$ cat config.mk
export PLATFORM = ihp-sg13g2
export DESIGN_NAME = hazard_encoder_stream
export DESIGN_NICKNAME = d
export VERILOG_FILES = /design/src/rtl/hazard_encoder_stream.sv
export SDC_FILE = /design/constraint.sdc
export NUM_CORES = 1
export LEC_CHECK = 0
export ABC_AREA = 1
export BUFFER_PORTS_ARGS = -buffer_cell sg13g2_buf_2
export CAP_MARGIN = 20
export CORE_MARGIN = 20
export CORE_UTILIZATION = 52
export CTS_BUF_LIST = sg13g2_buf_8
export CTS_CLUSTER_SIZE = 7
export DETAILED_ROUTE_END_ITERATION = 10
export GPL_TIMING_DRIVEN = 1
export HOLD_SLACK_MARGIN = 0.02
export PLACE_DENSITY = 0.8
export SLEW_MARGIN = 20
export SYNTH_ARGS = -nofsm -noshare
export SYNTH_HDL_FRONTEND = slang
export SYNTH_SLANG_ARGS = --single-unit
$ cat constraint.sdc
create_clock -name clk -period 1.2 [get_ports clk]
set_input_delay 0.12 -clock clk [delete_from_list [all_inputs] [get_ports clk]]
set_output_delay 0.12 -clock clk [all_outputs]
set_load 0.05 [all_outputs]
$ cat src/rtl/hazard_encoder_stream.sv
// hazard_encoder_stream
//
// Folds a stream of hazard bounding boxes into per-frame row and column
// occupancy vectors. One beat carries one box. The beat with in_last closes the
// frame, and the result is then held until the consumer takes it.
//
// Parameters
//   COORD_W : coordinate width (unsigned)
//   ROWS    : grid rows, width of row_vec
//   COLS    : grid columns, width of col_vec
//   MAX_HAZ : maximum number of boxes counted per frame
//
// Ports
//   clk, rst_n                 : clock (rising edge) and synchronous active-low reset
//   in_valid / in_ready        : box beat handshake
//   in_top, in_left,
//   in_bottom, in_right        : inclusive box bounds
//   in_last                    : final beat of the frame
//   out_valid / out_ready      : frame result handshake
//   row_vec, col_vec           : rows / columns covered by counted boxes
//   haz_count                  : number of boxes counted in the frame
//   overflow                   : frame offered more than MAX_HAZ well-formed boxes
//   bad_box                    : frame contained a box with top>bottom or left>right
module hazard_encoder_stream #(
    parameter int unsigned COORD_W = 8,
    parameter int unsigned ROWS    = 8,
    parameter int unsigned COLS    = 32,
    parameter int unsigned MAX_HAZ = 16,
    localparam int unsigned CNT_W  = $clog2(MAX_HAZ + 1)
) (
    input  logic               clk,
    input  logic               rst_n,
    input  logic               in_valid,
    output logic               in_ready,
    input  logic [COORD_W-1:0] in_top,
    input  logic [COORD_W-1:0] in_left,
    input  logic [COORD_W-1:0] in_bottom,
    input  logic [COORD_W-1:0] in_right,
    input  logic               in_last,
    output logic               out_valid,
    input  logic               out_ready,
    output logic [ROWS-1:0]    row_vec,
    output logic [COLS-1:0]    col_vec,
    output logic [CNT_W-1:0]   haz_count,
    output logic               overflow,
    output logic               bad_box
);

    typedef enum logic [0:0] {StAcc, StOut} state_e;

    state_e state;

    logic            box_bad;
    logic            count_full;
    logic [ROWS-1:0] row_mask;
    logic [COLS-1:0] col_mask;

    // Coordinates are zero-extended to 32 bits so that a grid index can never
    // wrap against a narrow coordinate.
    logic [31:0] top_ext;
    logic [31:0] left_ext;
    logic [31:0] bottom_ext;
    logic [31:0] right_ext;

    always_comb begin
        top_ext    = 32'(in_top);
        left_ext   = 32'(in_left);
        bottom_ext = 32'(in_bottom);
        right_ext  = 32'(in_right);
    end

    always_comb begin
        box_bad    = (in_top > in_bottom) || (in_left > in_right);
        count_full = (haz_count == CNT_W'(MAX_HAZ));
    end

    // Range masks. Bounds past the grid edge select nothing beyond it, so an
    // off-grid start yields an empty mask on that axis.
    always_comb begin
        row_mask = '0;
        for (int unsigned r = 0; r < ROWS; r++) begin
            row_mask[r] = (r >= top_ext) && (r <= bottom_ext);
        end
    end

    always_comb begin
        col_mask = '0;
        for (int unsigned c = 0; c < COLS; c++) begin
            col_mask[c] = (c >= left_ext) && (c <= right_ext);
        end
    end

    always_ff @(posedge clk) begin
        if (!rst_n) begin
            state     <= StAcc;
            in_ready  <= 1'b1;
            out_valid <= 1'b0;
            row_vec   <= '0;
            col_vec   <= '0;
            haz_count <= '0;
            overflow  <= 1'b0;
            bad_box   <= 1'b0;
        end else begin
            unique case (state)
                StAcc: begin
                    if (in_valid) begin
                        if (box_bad) begin
                            bad_box <= 1'b1;
                        end else if (count_full) begin
                            overflow <= 1'b1;
                        end else begin
                            row_vec   <= row_vec | row_mask;
                            col_vec   <= col_vec | col_mask;
                            haz_count <= haz_count + CNT_W'(1);
                        end
                        if (in_last) begin
                            state     <= StOut;
                            in_ready  <= 1'b0;
                            out_valid <= 1'b1;
                        end
                    end
                end
                StOut: begin
                    // Handing off the result also clears it; no beat is taken
                    // on this edge because in_ready is still low.
                    if (out_ready) begin
                        state     <= StAcc;
                        in_ready  <= 1'b1;
                        out_valid <= 1'b0;
                        row_vec   <= '0;
                        col_vec   <= '0;
                        haz_count <= '0;
                        overflow  <= 1'b0;
                        bad_box   <= 1'b0;
                    end
                end
                default: begin
                    state <= StAcc;
                end
            endcase
        end
    end

endmodule

# Word-level counts from Yosys, hierarchy flattened
# Cells that the tools add are included.
[totals] register_bits=50 input_bits=37 out_inout_bits=49 wordCells=177
[classes] addsub=1 order_cmp=80 n_eq_ne=8 muxes=34 bitwise_logic=3 reduce_logical=43
[op_table] operator="5-bit by 8-bit greater-or-equal comparator with 1-bit output, first input constant" n=16
[op_table] operator="5-bit by 8-bit <= comparator with 1-bit output, first input constant" n=16
[op_table] operator="32-bit two-way mux" n=4
[op_table] operator="3-bit by 8-bit greater-or-equal comparator with 1-bit output, first input constant" n=8
[op_table] operator="4-bit by 8-bit greater-or-equal comparator with 1-bit output, first input constant" n=8
[op_table] operator="3-bit by 8-bit <= comparator with 1-bit output, first input constant" n=8
[op_table] operator="4-bit by 8-bit <= comparator with 1-bit output, first input constant" n=8
[op_table] operator="32-bit case mux with 2 select lines" n=1
[op_table] operator="1-bit logical AND" n=38
[op_table] operator="1-bit by 8-bit greater-or-equal comparator with 1-bit output, first input constant" n=4
[op_table] operator="2-bit by 8-bit greater-or-equal comparator with 1-bit output, first input constant" n=4
[op_table] operator="2-bit by 8-bit <= comparator with 1-bit output, first input constant" n=4
[op_table] operator="8-bit two-way mux" n=4
[op_table] operator="32-bit OR" n=1
[op_table] operator="5-bit two-way mux" n=4
[op_table] operator="8-bit greater-than comparator" n=2
[op_table] operator="1-bit by 8-bit <= comparator with 1-bit output, first input constant" n=2
[op_table] operator="8-bit case mux with 2 select lines" n=1
[op_table] operator="1-bit two-way mux" n=14
[op_table] operator="2-bit != test, second input constant" n=7
[op_table] operator="1-bit case mux with 2 select lines" n=5
[op_table] operator="5-bit case mux with 2 select lines" n=1
[op_table] operator="8-bit OR" n=1
[op_table] operator="4-bit AND reduction" n=2
[op_table] operator="5 further kinds" n=6

# Depth between registers and ports, before layout
# Gate-level depths: netlist of run 1.
[logic_depth] depth_word=7 depth_mapped=17 ltp_nobuf=14

# Worst setup path after synthesis of run 1
# Ideal clock, no wire load.
[synth_path] path_type="flip-flop to flip-flop" start="reg haz_count[1]" end="reg col_vec[27]" setup_time_ns=0.132 arrival_time_ns=1.099 t_required_ns=1.068 slack_ns=-0.031 path_stages_with_launch=12 path_buffers=3 period_less_slack_ns=1.231 cell_sequence="dfrbpq_1 > nor2_1 > inv_1 > nor4_1 > nor3_1 > nand3_1 > buf_4 > nand2_2 > buf_16 > buf_16 > nand2_2 > a21oi_2"
[synth_between] elab_chain_len=3
[synth_rtl] element="start, declared" line="44" text="output logic [CNT_W-1:0] haz_count,"
[synth_rtl] element="start signal, assigned" line="114" text="haz_count <= haz_count + CNT_W'(1);"
[synth_rtl] element="5-bit equality test" line="74" text="count_full = (haz_count == CNT_W'(MAX_HAZ));"
[synth_rtl] element="2-bit != test (no line)"
[synth_rtl] element="4-bit AND reduction (no line)"
[synth_rtl] element="end signal, assigned" line="113" text="col_vec <= col_vec | col_mask;"
[synth_rtl] element="end, declared" line="43" text="output logic [COLS-1:0] col_vec,"
# No other way between the ends.
# A chain may end at the register's enable or synchronous reset.

# Final worst setup path of run 1
[layout_path] start="in in_left[7]" end="reg col_vec[10]"
[layout_between] elab_chain_len=7 word_cells_on_any_way=11 classes_between="order compare: 2; eq/ne: 1; mux: 4; bitwise: 1; reduce/logical: 3"
[layout_rtl] element="start, declared" line="36" text="input logic [COORD_W-1:0] in_left,"
[layout_rtl] element="4-bit by 8-bit greater-or-equal comparator with 1-bit output" line="89" text="col_mask[c] = (c >= left_ext) && (c <= right_ext);"
[layout_rtl] element="1-bit logical AND" line="89"
[layout_rtl] element="32-bit OR" line="113"
[layout_rtl] element="32-bit two-way mux" line="109" text="end else if (count_full) begin"
[layout_rtl] element="32-bit two-way mux" line="107" text="if (box_bad) begin"
[layout_rtl] element="32-bit two-way mux" line="106" text="if (in_valid) begin"
[layout_rtl] element="32-bit case mux with 2 select lines" line="104" text="unique case (state)"
# Several ways; a longest one is shown, not always the timed one. The select of a mux whose other input is x is not followed.

==> flow_summary.json, run 1 <==
{
  "vias": 3850,
  "rr_worst_depth": 10,
  "grt_pass1_wl_mm": 23.5,
  "antenna_found_initial": 0,
  "layout.area.seq_mm2": 0.00245,
  "nNetsFinal": 773,
  "cts_max_level": 3,
  "slew_violations": 0,
  "ctsHoldBuffers": 0,
  "crit_path_start": "in_left[7]",
  "synthFlopType": "dfrbpq_1",
  "layout-drive-gt1-share": 0.322,
  "clockBufferDepth": 2,
  "yosysUniqueCellTypes": 27,
  "antenna_left": 0,
  "cpMostUsedCell": "nand2_2",
  "clk_pin_slew_worst_paths_ns": 0.03,
  "clock_skew_ns": 0.00234,
  "finalCriticalPeriod_ns": 1.18,
  "ys_seq_area_frac": 0.367,
  "grt_usage": 0.0859,
  "worstPathRequired_ns": 1.26,
  "cts_root_buf": "buf_8",
  "drv_fanout": 0,
  "tns_ns": 0,
  "dieArea_mm2": 0.0235,
  "post_drt_wl_per_cell_um": 20.6,
  "netlist_area_mm2": 0.00668,
  "yosysTopAreaCellShare": 0.367,
  "syn_inst": 497,
  "nWellTaps": 0,
  "clock_latency_ns": 0.17,
  "grt-ovfl-total": 0,
  "antenna_cells": 0,
  "io_buffers": 85,
  "p_sw_uw": 852,
  "arrival_ns": 1.23,
  "dieHeight_um": 153,
  "max_freq_ghz": 0.848,
  "drc_errors": 0,
  "yosys_register_bits": 50,
  "swShare": 0.211,
  "die_w_um": 153,
  "area_delta_synth_final_pct": 32.0,
  "core_area_mm2": 0.0124,
  "final_cell_mix": "inv_1, buf_2, buf_1, nand2_1, tiehi",
  "initial_core_util": 0.540,
  "endpoint": "col_vec[10]",
  "holdWs_ns": 0.131,
  "period_share": 0.982,
  "critical_path_cell_count": 14,
  "critPathSlowestCell": "nand3_1",
  "place_congestion": 0.540,
  "endpoint_kind": "flip-flop",
  "critPathBufInv": 4,
  "rr_endpoint": "col_vec[10]",
  "fillers": 635,
  "multi_input_area_mm2": 0.00321,
  "p_per_area_mw_per_mm2": 457,
  "grt_pass1_vias": 3880,
  "synth.avg_cell_area_um2": 13.4,
  "drt_iter0_markers": 274,
  "max_stage_delay_ns": 0.14,
  "critPathTopFamily": "simple AND/OR/NAND/NOR gates",
  "peakVddDrop_mv": 10.2,
  "design_area_mm2": 0.00882,
  "crit_chain": "buf_2 > xnor2_1 > nand3_1 > buf_1 > nor2_1 > nor2b_2 > nand2_2 > nand2_2 > nand3_1 > nand2_2 > buf_8 > buf_2 > nand2_2 > a21oi_2",
  "p_comb_frac": 0.179,
  "setup_viol": 0,
  "post_drt_via_cell_ratio": 5.20,
  "crit_path_start_kind": "input pin",
  "synth_largest_area_cell": "dfrbpq_1",
  "cts_buffers": 9,
  "cellLeakagePower_uw": 0.274,
  "rsz0062_at_grt": "yes",
  "grt_max_degree": 9,
  "dr.pass1.iters": 4,
  "path_class": "in2reg",
  "worst_slew_pin_slew_ns": 0.269,
  "place_area_mm2": 0.00834,
  "synth.area.top_cells": "dfrbpq_1, a21oi_2, nand2_2",
  "wirelength_mm": 15.2,
  "num_rows": 29,
  "hold_violations": 0,
  "internal_power_uw": 3180,
  "hold_path_depth": 3,
  "io-pin-count": 86,
  "worstPathMaxFanout": 8,
  "maxSlewHeadroom": 0.893,
  "clkPwrFrac": 0.245,
  "cts_tree": "built",
  "final_core_util": 0.713,
  "power_frac_seq": 0.576,
  "reg2reg_from": "haz_count[1]",
  "maxCapViolations": 0,
  "reg2reg_setup_slack_ns": 0.04,
  "yosysWarnings": 1,
  "final_common_cell": "inv_1",
  "hold_class": "in2reg",
  "status": "complete, no violations",
  "clkSinkCount": 50,
  "hpwl_mm": 12.7
}
[cells by family after synthesis]
kind of cell / Yosys count / synth area share
AND/OR/NAND/NOR: 219 / 0.288
buffers and inverters: 124 / 0.155
AO/OA/AOI/OAI: 97 / 0.176
flip-flops: 50 / 0.367
XOR/XNOR: 6 / 0.0130
other: 1 / 0.00109
[registers in the layout, indices dropped and copies added, names as in the netlist]
signal	flops
bad_box	1
col_vec	32
haz_count	5
in_ready	1
out_valid	1
overflow	1
row_vec	8
state	1
[per-stage QoR]
step / instances / worst slack (ns) / total power (uW)
floorplan: 546 / 0.0238 / 2790
global placement: 718 / -0.0900 / 2970
detailed placement: 719 / -0.162 / 2990
CTS: 734 / 0.0237 / 3980
global route: 740 / -0.0746 / 4170
finish: 740 / 0.0213 / 4030
[layer usage]
layer   global-route usage  up-vias  routed length, um
Metal4             0.00136        5               1020
Metal5                   0        -                 36
Metal1                   -     2043                  -
Metal2               0.226     1630               8030
Metal3               0.129      172               6140
[cell usage after synthesis (4+ instances only)]
master / instances
a21o_1: 4
a21oi_1: 30
a21oi_2: 39
a221oi_1: 12
buf_1: 5
buf_16: 5
buf_8: 5
dfrbpq_1: 50
inv_1: 95
inv_2: 8
nand2_1: 61
nand2_2: 48
nand2b_1: 7
nand3_1: 17
nor2_1: 40
nor2_2: 14
nor2b_1: 4
nor3_1: 22
o21ai_1: 9
xnor2_1: 4
[worst reg2reg max path, stage delays in order (launching register included)]
cell and delay, ns:
dfrbpq_2 0.18, nor2_1 0.06, inv_1 0.05, nor4_1 0.16
nor3_1 0.09, nand3_1 0.08, nand2_2 0.12, buf_8 0.13
buf_2 0.08, nand2_2 0.04, a21oi_2 0.06
[power groups by stage]
stage                     clock (uW)  sequential (uW)  combinational, uW
after CTS                       1010             2320                656
after detailed placement           0             2340                653
after floorplan                    0             2400                384
final                            988             2320                722
after global routing            1070             2320                776
after global placement             0             2340                628
[worst min path at each step]
| stage | endpoint | slack (ns) | startpoint |
|---|---|---|---|
| after floorplan | haz_count[2] | 0.21 | rst_n |
| after global placement | in_ready | 0.28 | in_ready |
| after detailed placement | in_ready | 0.28 | in_ready |
| after CTS | haz_count[2] | 0.12 | rst_n |
| after global routing | haz_count[2] | 0.12 | rst_n |
| final | haz_count[2] | 0.13 | rst_n |
[layout make-up]
class	instances	share of cell area
Clock buffer	9	0.0241
Multi-Input combinational cell	322	0.364
Clock inverter	6	0.00370
Sequential cell	50	0.278
Tie cell	50	0.0412
Inverter	106	0.0689
Timing Repair Buffer	197	0.220
[timing repair]
item / in CTS / in global routing
setup buffers: 0 / 6
pin swaps: 0 / 11
setup endpoints to repair: 2 / 32
gates resized for setup: 1 / 16
(Power assumes the default switching activity.)
==> run 2, diff against run 1 <==
- CORE_UTILIZATION: 52 -> 55
- clock period: 1.2 -> 1.45 ns (I/O delays scaled with it)
==> flow_summary.json, run 2 (same netlist as run 1, synthesis figures left out) <==
{
  "cts_root_buf": "buf_8",
  "cts_resized": 0,
  "max_stage_delay_ns": 0.21,
  "grt_pass1_vias": 3591,
  "hold_path_depth": 3,
  "fillers": 633,
  "critPathBufInv": 3,
  "rr_endpoint": "haz_count[2]",
  "final_cell_mix": "inv_1, buf_2, nand2_1, dfrbpq_1, tiehi",
  "worstPathMaxFanout": 4,
  "final_core_util": 0.684,
  "clockBufferDepth": 2,
  "maxCapViolations": 0,
  "worstPathRequired_ns": 1.50,
  "cts_max_level": 3,
  "antenna_left": 0,
  "grt_usage": 0.0843,
  "nWellTaps": 0,
  "arrival_ns": 1.27,
  "reg2reg_from": "haz_count[1]",
  "reg2reg_setup_slack_ns": 0.23,
  "hpwl_mm": 11.7,
  "slew_violations": 0,
  "io-pin-count": 86,
  "cts_setup_buffers": 0,
  "place_congestion": 0.529,
  "swShare": 0.208,
  "crit_chain": "nor2_1 > inv_1 > nor4_1 > nor3_1 > nand3_1 > nand2_2 > buf_2 > buf_1 > nand2_1 > nor2b_1",
  "hold_path_end": "haz_count[2]",
  "reg.largest.list": "col_vec: 32 flops, row_vec: 8 flops, haz_count: 5 flops",
  "area_delta_synth_final_pct": 19.2,
  "rsz0062_at_grt": "no",
  "antenna_found_initial": 0,
  "layout.area.seq_mm2": 0.00245,
  "p_sw_uw": 667,
  "maxSlewHeadroom": 0.890,
  "wirelength_mm": 13.9,
  "peakVddDrop_mv": 8.73,
  "power_frac_seq": 0.599,
  "clock_latency_ns": 0.17,
  "nNetsFinal": 688,
  "post_drt_via_cell_ratio": 5.42,
  "max_freq_ghz": 0.819,
  "crit_path_start_kind": "flip-flop",
  "clk_pin_slew_worst_paths_ns": 0.03,
  "grt-ovfl-total": 0,
  "final_common_cell": "inv_1",
  "period_share": 0.842,
  "tns_ns": 0,
  "vias": 3549,
  "fin_ws_ns": 0.229,
  "drv_fanout": 0,
  "core_area_mm2": 0.0116,
  "dieHeight_um": 150,
  "cts_tree": "built",
  "hold_class": "in2reg",
  "finalCriticalPeriod_ns": 1.22,
  "metal4_length_um": 622,
  "cts_buffers": 9,
  "wl_metal3_mm": 5.74,
  "clkPwrFrac": 0.252,
  "post_drt_wl_per_cell_um": 21.2,
  "grt_max_degree": 9,
  "worst_slew_pin_slew_ns": 0.276,
  "die_w_um": 150,
  "clkSinkCount": 50,
  "wl_metal2_mm": 7.50,
  "endpoint_kind": "flip-flop",
  "antenna_cells": 0,
  "num_rows": 28,
  "initial_core_util": 0.574,
  "rr_worst_depth": 10,
  "status": "complete, no violations",
  "top_register": "col_vec",
  "setup_viol": 0,
  "hold_violations": 0,
  "dieArea_mm2": 0.0226,
  "clock_skew_ns": 0.00164,
  "multi_input_area_mm2": 0.00319,
  "hp-start": "rst_n",
  "critPathTopFamily": "simple AND/OR/NAND/NOR gates",
  "p_comb_frac": 0.149,
  "critPathSlowestCell": "dfrbpq_1",
  "grt_pass1_wl_mm": 21.7,
  "io_buffers": 85,
  "cellLeakagePower_uw": 0.267,
  "drc_errors": 0,
  "drt_iter0_markers": 159,
  "largest_register_ffs": 32,
  "p_per_area_mw_per_mm2": 403,
  "dr.pass1.iters": 5,
  "layout-drive-gt1-share": 0.333,
  "internal_power_uw": 2540,
  "path_class": "reg2reg",
  "dp_slack_ns": 0.0303,
  "ctsHoldBuffers": 0
}
run 2: power groups by stage:
| stage | combinational [uW] | clock, uW | sequential [uW] |
|---|---|---|---|
| final | 480 | 807 | 1920 |
| after global routing | 521 | 881 | 1920 |
| after CTS | 476 | 830 | 1920 |
| after detailed placement | 473 | 0 | 1940 |
| after global placement | 461 | 0 | 1940 |
| after floorplan | 318 | 0 | 1990 |
run 2: layout make-up:
type | instances | area share
clock buffer | 9 | 0.0267
timing repair buffer | 112 | 0.139
multi-input combinational | 322 | 0.401
clock inverter | 6 | 0.00410
inverter | 106 | 0.0763
sequential | 50 | 0.308
tie | 50 | 0.0456
run 2: per-stage QoR:
stage	hold slack, ns	power (uW)	cells	cell area (um2)
6_report	0.158	3210	655	7960
5_1_grt	0.154	3330	655	7960
4_1_cts	0.144	3230	655	7960
3_5_place_dp	0.285	2410	640	7720
3_3_place_gp	0.280	2400	640	7720
2_1_floorplan	0.231	2300	546	7040
run 2: tightest hold or removal path, cell delays in order:
cell and delay [ns]:
buf_2 0.08, nand2_1 0.04, nor2b_1 0.03
run 2: how the worst max path moves through the flow:
stage / from / end / slack, ns / cells after the start
floorplan: haz_count[1] / col_vec[27] / 0.22 / 11
global placement: in_right[7] / col_vec[27] / 0.11 / 12
detailed placement: in_right[7] / haz_count[2] / 0.03 / 12
CTS: in_right[7] / col_vec[17] / 0.22 / 12
global route: in_right[7] / col_vec[20] / 0.10 / 12
finish: haz_count[1] / haz_count[2] / 0.23 / 10
run 2: layer usage:
layer   share of wire  vias up  global-route usage
Metal1              -     1868                   -
Metal2           0.54     1559               0.223
Metal3           0.41      122               0.123
Metal4          0.045        0             0.00332
Metal5              0        -                   0
